**config.mk**
```make
export PLATFORM = asap7
export DESIGN_NAME = s2_cell_array
export DESIGN_NICKNAME = d
export VERILOG_FILES = /design/src/rtl/s2_pkg.sv /design/src/rtl/s2_lane.sv /design/src/rtl/s2_cell_array.sv
export SDC_FILE = /design/constraint.sdc
export NUM_CORES = 1
export LEC_CHECK = 0
export ABC_AREA = 1
export BUFFER_PORTS_ARGS = -buffer_cell BUFx4_ASAP7_75t_R
export CAP_MARGIN = 20
export CORE_UTILIZATION = 60
export CORNER = BC
export DETAILED_ROUTE_END_ITERATION = 12
export GPL_ROUTABILITY_DRIVEN = 0
export PLACE_DENSITY = 0.85
export SLEW_MARGIN = 25
export SYNTH_ARGS = -nofsm -noshare
export SYNTH_HDL_FRONTEND = slang
export SYNTH_SLANG_ARGS = --single-unit
```
**constraint.sdc**
```tcl
# times in ps, capacitances in fF
create_clock -name clk -period 510 [get_ports clk]
set_input_delay 76.5 -clock clk [delete_from_list [all_inputs] [get_ports clk]]
set_output_delay 76.5 -clock clk [all_outputs]
set_load 1 [all_outputs]
```
**src/rtl/s2_pkg.sv**
```systemverilog
// Shared encodings, field offsets and FSM states for the S2 cell array.
// Latency: n/a (definitions only).
// Backpressure: n/a.
package s2_pkg;

   // Gate function encodings used by both select bits
   localparam logic [1:0] FN_AND   = 2'b00;
   localparam logic [1:0] FN_OR    = 2'b01;
   localparam logic [1:0] FN_XOR   = 2'b10;
   localparam logic [1:0] FN_PASSA = 2'b11;

   // Per-lane configuration word layout
   localparam int CFG_W      = 5;
   localparam int FN0_LSB    = 0;
   localparam int FN1_LSB    = 2;
   localparam int BYPASS_BIT = 4;

   // Legacy S2: sel0 = a0 & b0, sel1 = a1 | b1, registered output
   localparam logic [CFG_W-1:0] CFG_RESET = 5'b0_01_00;

   typedef enum logic [1:0] {
      ST_IDLE   = 2'd0,
      ST_LOAD   = 2'd1,
      ST_COMMIT = 2'd2
   } state_t;

   // Evaluate one configurable two-input gate
   function automatic logic gate_fn(input logic [1:0] fn, input logic a, input logic b);
      logic r;
      case (fn)
         FN_AND:  r = a & b;
         FN_OR:   r = a | b;
         FN_XOR:  r = a ^ b;
         default: r = a;
      endcase
      return r;
   endfunction

endpackage

```
**src/rtl/s2_lane.sv**
```systemverilog
// One lane: gate-derived 2-bit select, 4:1 word mux, ce-gated register, optional bypass.
// Latency: 1 cycle when registered, 0 cycles when bypassed.
// Backpressure: none; ce only holds the register, the mux is always live.
module s2_lane
   import s2_pkg::*;
#(
   parameter int WIDTH = 1
) (
   input  logic                 clk,
   input  logic                 clr_n,
   input  logic                 ce,
   input  logic [4*WIDTH-1:0]   d,
   input  logic                 a0,
   input  logic                 b0,
   input  logic                 a1,
   input  logic                 b1,
   input  logic [CFG_W-1:0]     cfg,
   output logic [WIDTH-1:0]     out
);

   logic [1:0]       sel;
   logic [WIDTH-1:0] mux_out;
   logic [WIDTH-1:0] out_reg;

   // Select bits from the configured gates, then pick the matching data word
   always_comb begin
      sel[0] = gate_fn(cfg[FN0_LSB +: 2], a0, b0);
      sel[1] = gate_fn(cfg[FN1_LSB +: 2], a1, b1);
      case (sel)
         2'b00:   mux_out = d[0*WIDTH +: WIDTH];
         2'b01:   mux_out = d[1*WIDTH +: WIDTH];
         2'b10:   mux_out = d[2*WIDTH +: WIDTH];
         default: mux_out = d[3*WIDTH +: WIDTH];
      endcase
   end

   // Output register keeps tracking mux_out even while bypassed
   always_ff @(posedge clk or negedge clr_n) begin
      if (!clr_n) begin
         out_reg <= '0;
      end else if (ce) begin
         out_reg <= mux_out;
      end
   end

   assign out = cfg[BYPASS_BIT] ? mux_out : out_reg;

endmodule

```
**src/rtl/s2_cell_array.sv**
```systemverilog
// CHANNELS S2 lanes with serially loaded, atomically committed per-lane configuration.
// Latency: lanes 1 cycle (registered) or 0 (bypass); config takes effect the edge after COMMIT.
// Backpressure: cfg_ready gates bit acceptance; cfg_valid gaps stall the load indefinitely.
module s2_cell_array
   import s2_pkg::*;
#(
   parameter int CHANNELS = 4,
   parameter int WIDTH    = 1
) (
   input  logic                    clk,
   input  logic                    clr_n,
   input  logic                    ce,
   input  logic [CHANNELS*4*WIDTH-1:0] d,
   input  logic [CHANNELS-1:0]     a0,
   input  logic [CHANNELS-1:0]     b0,
   input  logic [CHANNELS-1:0]     a1,
   input  logic [CHANNELS-1:0]     b1,
   input  logic                    cfg_start,
   input  logic                    cfg_valid,
   input  logic                    cfg_bit,
   output logic                    cfg_ready,
   output logic                    cfg_done,
   output logic                    cfg_err,
   output logic [CHANNELS*WIDTH-1:0] out
);

   localparam int CFG_BITS = CFG_W * CHANNELS;
   localparam int CNT_W    = $clog2(CFG_BITS + 1);

   state_t               state;
   state_t               state_nxt;
   logic                 ready_q;
   logic [CNT_W-1:0]     cnt;
   logic [CFG_BITS-1:0]  shadow;
   logic [CFG_BITS-1:0]  active;
   logic                 accept;
   logic                 last_bit;

   // A restart in LOAD discards any bit offered in the same cycle
   assign accept   = (state == ST_LOAD) && cfg_valid && !cfg_start;
   assign last_bit = accept && (cnt == CNT_W'(CFG_BITS - 1));

   // State register; cfg_ready is flopped alongside so it is glitch-free
   always_ff @(posedge clk or negedge clr_n) begin
      if (!clr_n) begin
         state   <= ST_IDLE;
         ready_q <= 1'b0;
      end else begin
         state   <= state_nxt;
         ready_q <= (state_nxt == ST_LOAD);
      end
   end

   // Next-state logic
   always_comb begin
      state_nxt = state;
      case (state)
         ST_IDLE:   if (cfg_start) state_nxt = ST_LOAD;
         ST_LOAD:   if (last_bit)  state_nxt = ST_COMMIT;
         ST_COMMIT: state_nxt = ST_IDLE;
         default:   state_nxt = ST_IDLE;
      endcase
   end

   // Handshake outputs decoded from the current state
   always_comb begin
      cfg_ready = ready_q;
      cfg_done  = (state == ST_COMMIT);
      cfg_err   = (state == ST_LOAD) && cfg_start;
   end

   // Bit counter and shadow shift register; first bit ends up at shadow[0]
   always_ff @(posedge clk or negedge clr_n) begin
      if (!clr_n) begin
         cnt    <= '0;
         shadow <= '0;
      end else if (cfg_start && (state != ST_COMMIT)) begin
         cnt <= '0;
      end else if (accept) begin
         shadow <= {cfg_bit, shadow[CFG_BITS-1:1]};
         cnt    <= last_bit ? '0 : cnt + CNT_W'(1);
      end
   end

   // Active configuration only changes in COMMIT, so lanes never see partial data
   always_ff @(posedge clk or negedge clr_n) begin
      if (!clr_n) begin
         active <= {CHANNELS{CFG_RESET}};
      end else if (state == ST_COMMIT) begin
         active <= shadow;
      end
   end

   for (genvar c = 0; c < CHANNELS; c++) begin : g_lane
      s2_lane #(
         .WIDTH (WIDTH)
      ) u_lane (
         .clk   (clk),
         .clr_n (clr_n),
         .ce    (ce),
         .d     (d[c*4*WIDTH +: 4*WIDTH]),
         .a0    (a0[c]),
         .b0    (b0[c]),
         .a1    (a1[c]),
         .b1    (b1[c]),
         .cfg   (active[c*CFG_W +: CFG_W]),
         .out   (out[c*WIDTH +: WIDTH])
      );
   end

endmodule

```
# Yosys cells after proc, flatten, opt, wreduce, memory -nomap -nowiden
# Index checks and enable logic that the tools add are counted.
dict set report classes {
  multipliers 0
  shift 0
  addsub 1
  n_eq_ne 29
  n_mux 22
  n_div 0
  bitwise_logic 25
  n_lt_le_gt_ge 0
  reduce_logical 21
}
# op count
set ops {}
lappend ops {{1-bit one-hot mux with 3 select lines} 12}
lappend ops {{2-bit by 1-bit equality test with 1-bit output (second input constant)} 14}
lappend ops {{2-bit equality test (second input constant)} 13}
lappend ops {{2-bit zero test} 13}
lappend ops {{5-bit 2-to-1 mux} 3}
lappend ops {{1-bit bitwise AND} 8}
lappend ops {{1-bit bitwise OR} 8}
lappend ops {{1-bit bitwise XOR} 8}
lappend ops {{5-bit by 1-bit adder with 5-bit output (second input constant)} 1}
lappend ops {{5-bit equality test (second input constant)} 1}
lappend ops {{1-bit logical AND} 5}
lappend ops {{1-bit 2-to-1 mux} 4}
lappend ops {{2-bit 2-to-1 mux} 2}
lappend ops {{2-bit one-hot mux with 2 select lines} 1}
lappend ops {{2-bit != test (second input constant)} 1}
lappend ops {{2-bit AND reduction} 1}
lappend ops {{2-bit nonzero test} 1}
lappend ops {{1-bit zero test} 1}
lappend ops {{1-bit NOT} 1}
dict set report totals {
  out_inout_bits 7
  n_memories 0
  latch_bits 0
  mem_bits_rw 0
  word_cells 107
  rom_bits 0
  regBits 52
}

# Logic depth before layout (Yosys ltp)
# Gate-level depths: netlist of the first run.
dict set report depth {
  word_depth 7
  ltp_mapped 11
}

# Cells and area by module
# From an unflattened synthesis of the first run, not the netlist that was laid out.
dict set report hier_totals {
  cells_unflattened 351
  hier_area_um2 47.093
}
# mod area_each_um2 n_inst seq_area_each_um2 cells_each
set by_module_without_submodules {}
lappend by_module_without_submodules {s2_cell_array 31.697 1 17.817 215}
lappend by_module_without_submodules {s2_lane 3.849 4 0.379 34}

# Least setup slack after synthesis of the first run
# No wires, ideal clock.
dict set report synth_path {
  path_type {input port to output port}
  startpoint {input port a0[0]}
  endpoint {output port out[0]}
  t_arrival_ps 204.6
  path_slack_ps 228.9
  n_path_buf 2
  path_stages 10
  required_time_ps 433.5
  cell_sequence {BUFx2 NOR2x1 INVx1 OAI21x1 NAND2x1 AND2x2 NOR2x1 OAI21x1 NAND2x1 BUFx2}
}
dict set report synth_via {
  elab_chain_len 5
  elab_cells_between_ends 9
  cone_classes {2 x eq/ne; 3 x mux; 3 x bitwise; 1 x reduce/logical}
}
# item line
set synth_lines {}
lappend synth_lines {{start: declaration} s2_cell_array.sv:14} ;# input logic [CHANNELS-1:0] a0,
lappend synth_lines {{1-bit bitwise XOR, or another cell as far along} s2_pkg.sv:33} ;# FN_XOR: r = a ^ b;
lappend synth_lines {{1-bit one-hot mux with 3 select lines (*)} s2_pkg.sv:30} ;# case (fn)
lappend synth_lines {{2-bit equality test, or another cell as far along} s2_lane.sv:29} ;# case (sel)
lappend synth_lines {{1-bit one-hot mux with 3 select lines (*)} s2_lane.sv:29}
lappend synth_lines {{1-bit 2-to-1 mux (*)} s2_lane.sv:46} ;# assign out = cfg[BYPASS_BIT] ? mux_out : out_reg;
lappend synth_lines {{end: declaration} s2_cell_array.sv:24} ;# output logic [CHANNELS*WIDTH-1:0] out
# Mark *: on every way between the ends. The rest lies on a longest branch, timed or not.

# Final worst setup path of the first run
dict set report layout_path {
  startpoint {register active[17]}
  endpoint {output port out[3]}
}
dict set report layout_via {
  elab_chain_len 5
  elab_cells_between_ends 9
  cone_classes {4 x eq/ne; 3 x mux; 2 x reduce/logical}
}
# item line
set layout_lines {}
lappend layout_lines {{start: declaration} s2_cell_array.sv:35} ;# logic [CFG_BITS-1:0] active;
lappend layout_lines {{start signal: assignment} s2_cell_array.sv:88} ;# active <= {CHANNELS{CFG_RESET}};
lappend layout_lines {{start signal: assignment} s2_cell_array.sv:90} ;# active <= shadow;
lappend layout_lines {{2-bit equality test, or another cell as far along} s2_pkg.sv:30}
lappend layout_lines {{1-bit one-hot mux with 3 select lines (*)} s2_pkg.sv:30}
lappend layout_lines {{2-bit equality test, or another cell as far along} s2_lane.sv:29}
lappend layout_lines {{1-bit one-hot mux with 3 select lines (*)} s2_lane.sv:29}
lappend layout_lines {{1-bit 2-to-1 mux (*)} s2_lane.sv:46}
# Marks and branches as above.

==> results.json, run 1 <==
{
  "fp.dieH_um": 11.13,
  "finalSetupTns_ps": 0,
  "timing.final.crit_share": 0.6043,
  "synth_compound_area_frac": 0.2772,
  "arrival_ps": 232,
  "max-slew-margin-rel": 0.5315,
  "crit_path_start_kind": "flop",
  "io_buffers": 44,
  "pre_cts_slack_ps": 216.9,
  "grt_start_max_net_pins": 52,
  "setup-violations-final": 0,
  "grt_usage": 0.08134,
  "mostFrequentLayoutCells": "63 x INVx1, 51 x DFFASRHQNx1, 51 x TIEHIx1",
  "vias": 3262,
  "ir_worst_vdd_v": 0.002050,
  "diodes": 0,
  "clk-insertion-delay-late_ps": 42,
  "grt.overflow.total": 0,
  "finalNetCount": 509,
  "top_regs": "active: 20 flops, shadow: 20 flops, cnt: 5 flops",
  "status": "complete, no violations",
  "initial_utilization": 0.6181,
  "power_frac_clock": 0.269,
  "wl_per_cell_um": 1.414,
  "end_kind": "primary output",
  "place_hpwl_um": 616.9,
  "critical_path_class": "flop to primary output",
  "drc": 0,
  "final_hold_viol_count": 0,
  "p_per_area_nw_per_um2": 5080,
  "grt_pass1_vias": 3317,
  "p_sw_frac": 0.3732,
  "internal-power_w": 0.0001833,
  "fmax_ghz": 3.245,
  "crit_fanout": 3,
  "dieArea_um2": 123.8,
  "drt_iter0_drc": 85,
  "grt_pass1_wl_um": 1359,
  "rsz0062_at_grt": "no",
  "ys_warn_count": 1,
  "antenna_left": 0,
  "cts.reportedPaths.clkPinSlew_ps": 33,
  "gr-usage-m3": 0.1738,
  "postCtsSetupBuffers": 0,
  "grt_use_m4": 0.02090,
  "grt_busiest_layer": "M2",
  "yosys.area_share.adder": 0,
  "slowest_delay_ps": 56,
  "ys_ff_latch": 51,
  "regArea_um2": 19.33,
  "syn2layout_area_growth_pct": 15.26,
  "slowest_stage": "DFFASRHQNx1",
  "mostFrequentLayoutCell": "INVx1",
  "synth_comb_area_leader": "compound AO/OA/AOI/OAI gates",
  "synth_cells": 394,
  "yosys.area_share.simple": 0.2221,
  "p_comb_frac": 0.270,
  "fillers": 449,
  "cts_tree": "built",
  "final_max_slew_viol_count": 0,
  "crit_family": "flip-flops",
  "core_area_um2": 80.83,
  "drt_first_pass_iters": 2,
  "synth_xor_area_frac": 0.01605,
  "avgSynthCellArea_um2": 0.1268,
  "min_period_ps": 308.2,
  "multiInputGateArea_um2": 25.75,
  "p_switching_w": 0.0001092,
  "cts_hold_buffers": 0,
  "ioPinCount": 45,
  "fin_skew_ps": 4.209,
  "rows": 33,
  "wirelength_um": 761,
  "min_path_type": "input pin to asynchronous set/reset pin",
  "viasPerCell": 6.063,
  "cts_made_buffers": 5,
  "path_buf_inv": 3,
  "synth_area_um2": 49.97,
  "layout-drive-gt1-share": 0.1568,
  "die_w_um": 11.13,
  "finalWorstSetupSlack_ps": 201.8,
  "ctsLongestPathBuffers": 2,
  "required_ps": 434,
  "netlist_top_cells_area": "DFFASRHQNx1 39%, OAI21x1 10%, NAND2x1 8.6%",
  "p_seq_frac": 0.460,
  "synthDistinctLibCells": 26,
  "cts_num_sinks": 51,
  "cts.repair.resized": 0,
  "crit_chain": "INVx1, OAI21x1, XOR2x2, AOI21x1, INVx1, NAND2x1, NAND2x1, OAI21x1, NAND2x1, BUFx4",
  "maxCapViolCount": 0,
  "ys_seq_area_frac": 0.3869,
  "synth_area_leader_cell": "DFFASRHQNx1",
  "grtUsagem2": 0.1767,
  "synth_top_area_frac": 0.3869,
  "p_leak_nw": 27.38,
  "cp_common_cell": "NAND2x1",
  "root_buffer": "BUFx2",
  "h-tree-depth": 2,
  "tightest_slew_ps": 149.9
}
==> synth_stat cells (all sizes together) <==
cell	n
AO21	45
OR2	1
NAND2	51
INV	67
OAI21	43
AOI21	28
NAND3	4
AOI211	8
BUF	24
AND3	4
OA211	2
XNOR2	1
AND2	6
OR4	3
XOR2	4
NOR2	50
TIEHI	1
DFFASRHQN	51
AND4	1
==> worst paths after layout <==
kind,start,end,slack [ps],cells past startpoint
setup reg to reg,cfg_ready,cnt[2],276,7
setup / recovery,active[17],out[3],202,10
hold reg to reg,shadow[12],shadow[11],39,1
hold / removal,clr_n,active[18],37,1
max in group asynchronous,clr_n,active[12],394,1
min in group clk,shadow[12],shadow[11],39,1
==> layer usage <==
metal,share of wire,up-vias,wire length (um)
M1,-,1344,-
M3,0.53,132,405
M5,0.037,0,28
M4,0.066,29,50
M7,0,-,0
M6,0,0,0
M2,0.36,1757,276
==> area by class of cell <==
| type | count | area share |
|---|---|---|
| clock inverters | 2 | 0.003038 |
| tie cells | 51 | 0.03873 |
| inverters | 67 | 0.05367 |
| repair buffers | 44 | 0.07797 |
| flip-flops and latches | 51 | 0.3357 |
| multi-input cells | 251 | 0.4471 |
| clock buffers | 6 | 0.01038 |
| well taps | 66 | 0.03342 |
==> power groups by stage <==
stage	registers (W)	clock network [W]	logic, W
after floorplan	0.000135	0	0.0000619
after global placement	0.000137	0	0.0000778
after detailed placement	0.000138	0	0.0000791
after CTS	0.000134	0.0000793	0.0000792
after global routing	0.000135	0.0000825	0.0000833
final	0.000135	0.0000788	0.0000791
==> metrics by stage <==
stage,total power [W],hold slack (ps),instance area [um^2],cells,utilization
after detailed placement,0.0002168,41.83,56.82,530,0.7029
after global placement,0.0002152,42.16,56.82,530,0.7029
after floorplan,0.0001972,40.38,52.15,444,-
final,0.0002925,37.50,57.59,538,0.7125
after global routing,0.0003012,40.93,57.59,538,0.7125
after CTS,0.0002930,39.34,57.59,538,0.7125
==> cell families (layout without fill, tap and decap cells) <==
logic type	count (synthesis)	after routing
other cells	1	51
flops	51	51
xor+xnor	5	5
compound gates	126	126
buf+inv	91	119
simple gates	120	120
No activity file was read; power rests on OpenSTA's default activity.
==> inputs of run 2 (changes only) <==
--- a/config.mk
+++ b/config.mk
@@ -5,14 +5,14 @@
 export SDC_FILE = /design/constraint.sdc
 export NUM_CORES = 1
 export LEC_CHECK = 0
-export ABC_AREA = 1
+export ABC_AREA = 0
 export BUFFER_PORTS_ARGS = -buffer_cell BUFx4_ASAP7_75t_R
 export CAP_MARGIN = 20
-export CORE_UTILIZATION = 60
+export CORE_UTILIZATION = 58
 export CORNER = BC
 export DETAILED_ROUTE_END_ITERATION = 12
 export GPL_ROUTABILITY_DRIVEN = 0
-export PLACE_DENSITY = 0.85
+export PLACE_DENSITY = 0.84
 export SLEW_MARGIN = 25
 export SYNTH_ARGS = -nofsm -noshare
 export SYNTH_HDL_FRONTEND = slang
==> constraint.sdc (replaced) <==
# times in ps, capacitances in fF
create_clock -name clk -period 290 [get_ports clk]
set_input_delay 43.5 -clock clk [delete_from_list [all_inputs] [get_ports clk]]
set_output_delay 43.5 -clock clk [all_outputs]
set_load 1 [all_outputs]
==> results.json, run 2 <==
{
  "crit_family": "flip-flops",
  "dieArea_um2": 111.0,
  "p_per_area_nw_per_um2": 10270,
  "fp.dieH_um": 10.54,
  "grt_pass1_vias": 2550,
  "mostFrequentLayoutCells": "51 x DFFASRHQNx1, 51 x TIEHIx1, 44 x BUFx4",
  "synth_top_area_frac": 0.4572,
  "fin_skew_ps": 4.851,
  "critical_path_class": "flop to primary output",
  "grt.overflow.total": 0,
  "min_period_ps": 266.5,
  "drt_first_pass_iters": 3,
  "layout-drive-gt1-share": 0.4033,
  "netlist_top_cells_area": "DFFASRHQNx1 46%, AND2x2 8.9%, AOI21x1 7.4%",
  "final_hold_viol_count": 0,
  "place_hpwl_um": 529.9,
  "synth_area_leader_cell": "DFFASRHQNx1",
  "p_leak_nw": 26.44,
  "slowest_delay_ps": 83,
  "cts_tree": "built",
  "core_area_um2": 70.96,
  "synth_area_um2": 42.28,
  "wl_per_cell_um": 1.571,
  "timing.final.crit_share": 0.9188,
  "ioPinCount": 45,
  "postCtsSetupBuffers": 0,
  "finalNetCount": 404,
  "final_max_slew_viol_count": 0,
  "drt_iter0_drc": 40,
  "drc": 0,
  "setup-violations-final": 0,
  "synthDistinctLibCells": 29,
  "syn2layout_area_growth_pct": 19.07,
  "io_buffers": 44,
  "slowest_stage": "DFFASRHQNx1",
  "antenna_left": 0,
  "cts_hold_buffers": 0,
  "viasPerCell": 6.303,
  "cts.repair.resized": 0,
  "grt_pass1_wl_um": 1134,
  "vias": 2704,
  "maxCapViolCount": 0,
  "ir_worst_vdd_v": 0.003108,
  "wirelength_um": 674,
  "finalSetupTns_ps": 0,
  "clk-insertion-delay-late_ps": 42,
  "async_flop_share": 1.000,
  "avgSynthCellArea_um2": 0.1521,
  "tightest_slew_ps": 111.1,
  "finish.instance_area_um2": 50.34,
  "top_regs": "active: 20 flops, shadow: 20 flops, cnt: 5 flops",
  "required_ps": 247,
  "crit_chain": "NAND2x2, INVx3, BUFx4",
  "rsz0062_at_grt": "no",
  "synth_cells": 278,
  "h-tree-depth": 2,
  "ys_warn_count": 1,
  "grt_usage": 0.07816,
  "diodes": 0,
  "synth_most_common_cell": "DFFASRHQNx1",
  "cts_num_sinks": 51,
  "synth_common_cells": "51 x DFFASRHQNx1, 43 x AND2x2, 27 x AOI21x1, 27 x INVx1, 20 x OA21x2",
  "post_dp_cell_area_um2": 49.59,
  "cts.reportedPaths.clkPinSlew_ps": 34,
  "status": "complete, no violations",
  "arrival_ps": 223,
  "end_kind": "primary output",
  "fmax_ghz": 3.753,
  "ctsLongestPathBuffers": 2,
  "min_path_type": "input pin to asynchronous set/reset pin",
  "cts_made_buffers": 5,
  "ys_ff_latch": 51,
  "grt_start_max_net_pins": 52,
  "path_buf_inv": 2,
  "crit_fanout": 12,
  "root_buffer": "BUFx2",
  "max-slew-margin-rel": 0.6528,
  "fillers": 386,
  "ys.flop_type": "DFFASRHQNx1",
  "die_w_um": 10.54,
  "initial_utilization": 0.5958,
  "ys_seq_area_frac": 0.4572,
  "crit_path_start_kind": "flop",
  "rows": 31
}
[run 2: stage by stage]
step / std cells / setup WS, ps / total power, W / hold slack (ps) / utilization
finish: 429 / 23.53 / 0.0005170 / 5.228 / 0.7095
detailed placement: 421 / 67.26 / 0.0003870 / 41.13 / 0.6988
CTS: 429 / 24.48 / 0.0005175 / 14.01 / 0.7095
floorplan: 328 / 87.58 / 0.0003537 / 17.71 / -
global placement: 421 / 68.21 / 0.0003844 / 40.44 / 0.6988
global route: 429 / 15.73 / 0.0005326 / 12.45 / 0.7095
[run 2: logic make-up (layout without fill, tap and decap cells)]
logic type,after synthesis,in the layout,share of synthesized area
buffers and inverters,45,84,0.06552
DFF,51,51,0.4572
other,1,51,0.001034
and+or+nand+nor,79,79,0.1738
xor gates and xnor gates,9,9,0.03448
AOI/OAI and AO/OA,93,93,0.2679
[run 2: final timing paths]
check	from	endpoint	slack, ps	depth (start not counted)
min	clr_n	cnt[3]	5	1
max reg2reg	cfg_ready	active[19]	59	5
min reg2reg	shadow[0]	shadow[0]	42	1
max in group asynchronous	clr_n	active[17]	221	1
max	cfg_ready	cfg_done	24	3
min in group clk	cfg_bit	shadow[19]	17	2
[run 2: metal layers]
metal	wire, um	track usage
M6	0	0
M2	251	0.1717
M3	355	0.1679
M7	0	0
M5	22	0.02166
M4	45	0.01825
[run 2: area by class of cell]
type	count	area, um^2	share of cell area
multi-input combinational	181	20.14	0.3999
sequential	51	19.33	0.3840
timing repair buffer	47	4.753	0.09441
tie	51	2.231	0.04431
tap	62	1.808	0.03591
inverter	29	1.327	0.02635
clock buffer	7	0.6707	0.01332
clock inverter	1	0.08748	0.001738
[run 2: where the power goes]
| group | total, W | internal (W) | switching [W] |
|---|---|---|---|
| combinational | 0.000118 | 0.0000639 | 0.0000541 |
| clock | 0.000136 | 0.0000539 | 0.0000824 |
| sequential | 0.000263 | 0.000233 | 0.0000298 |
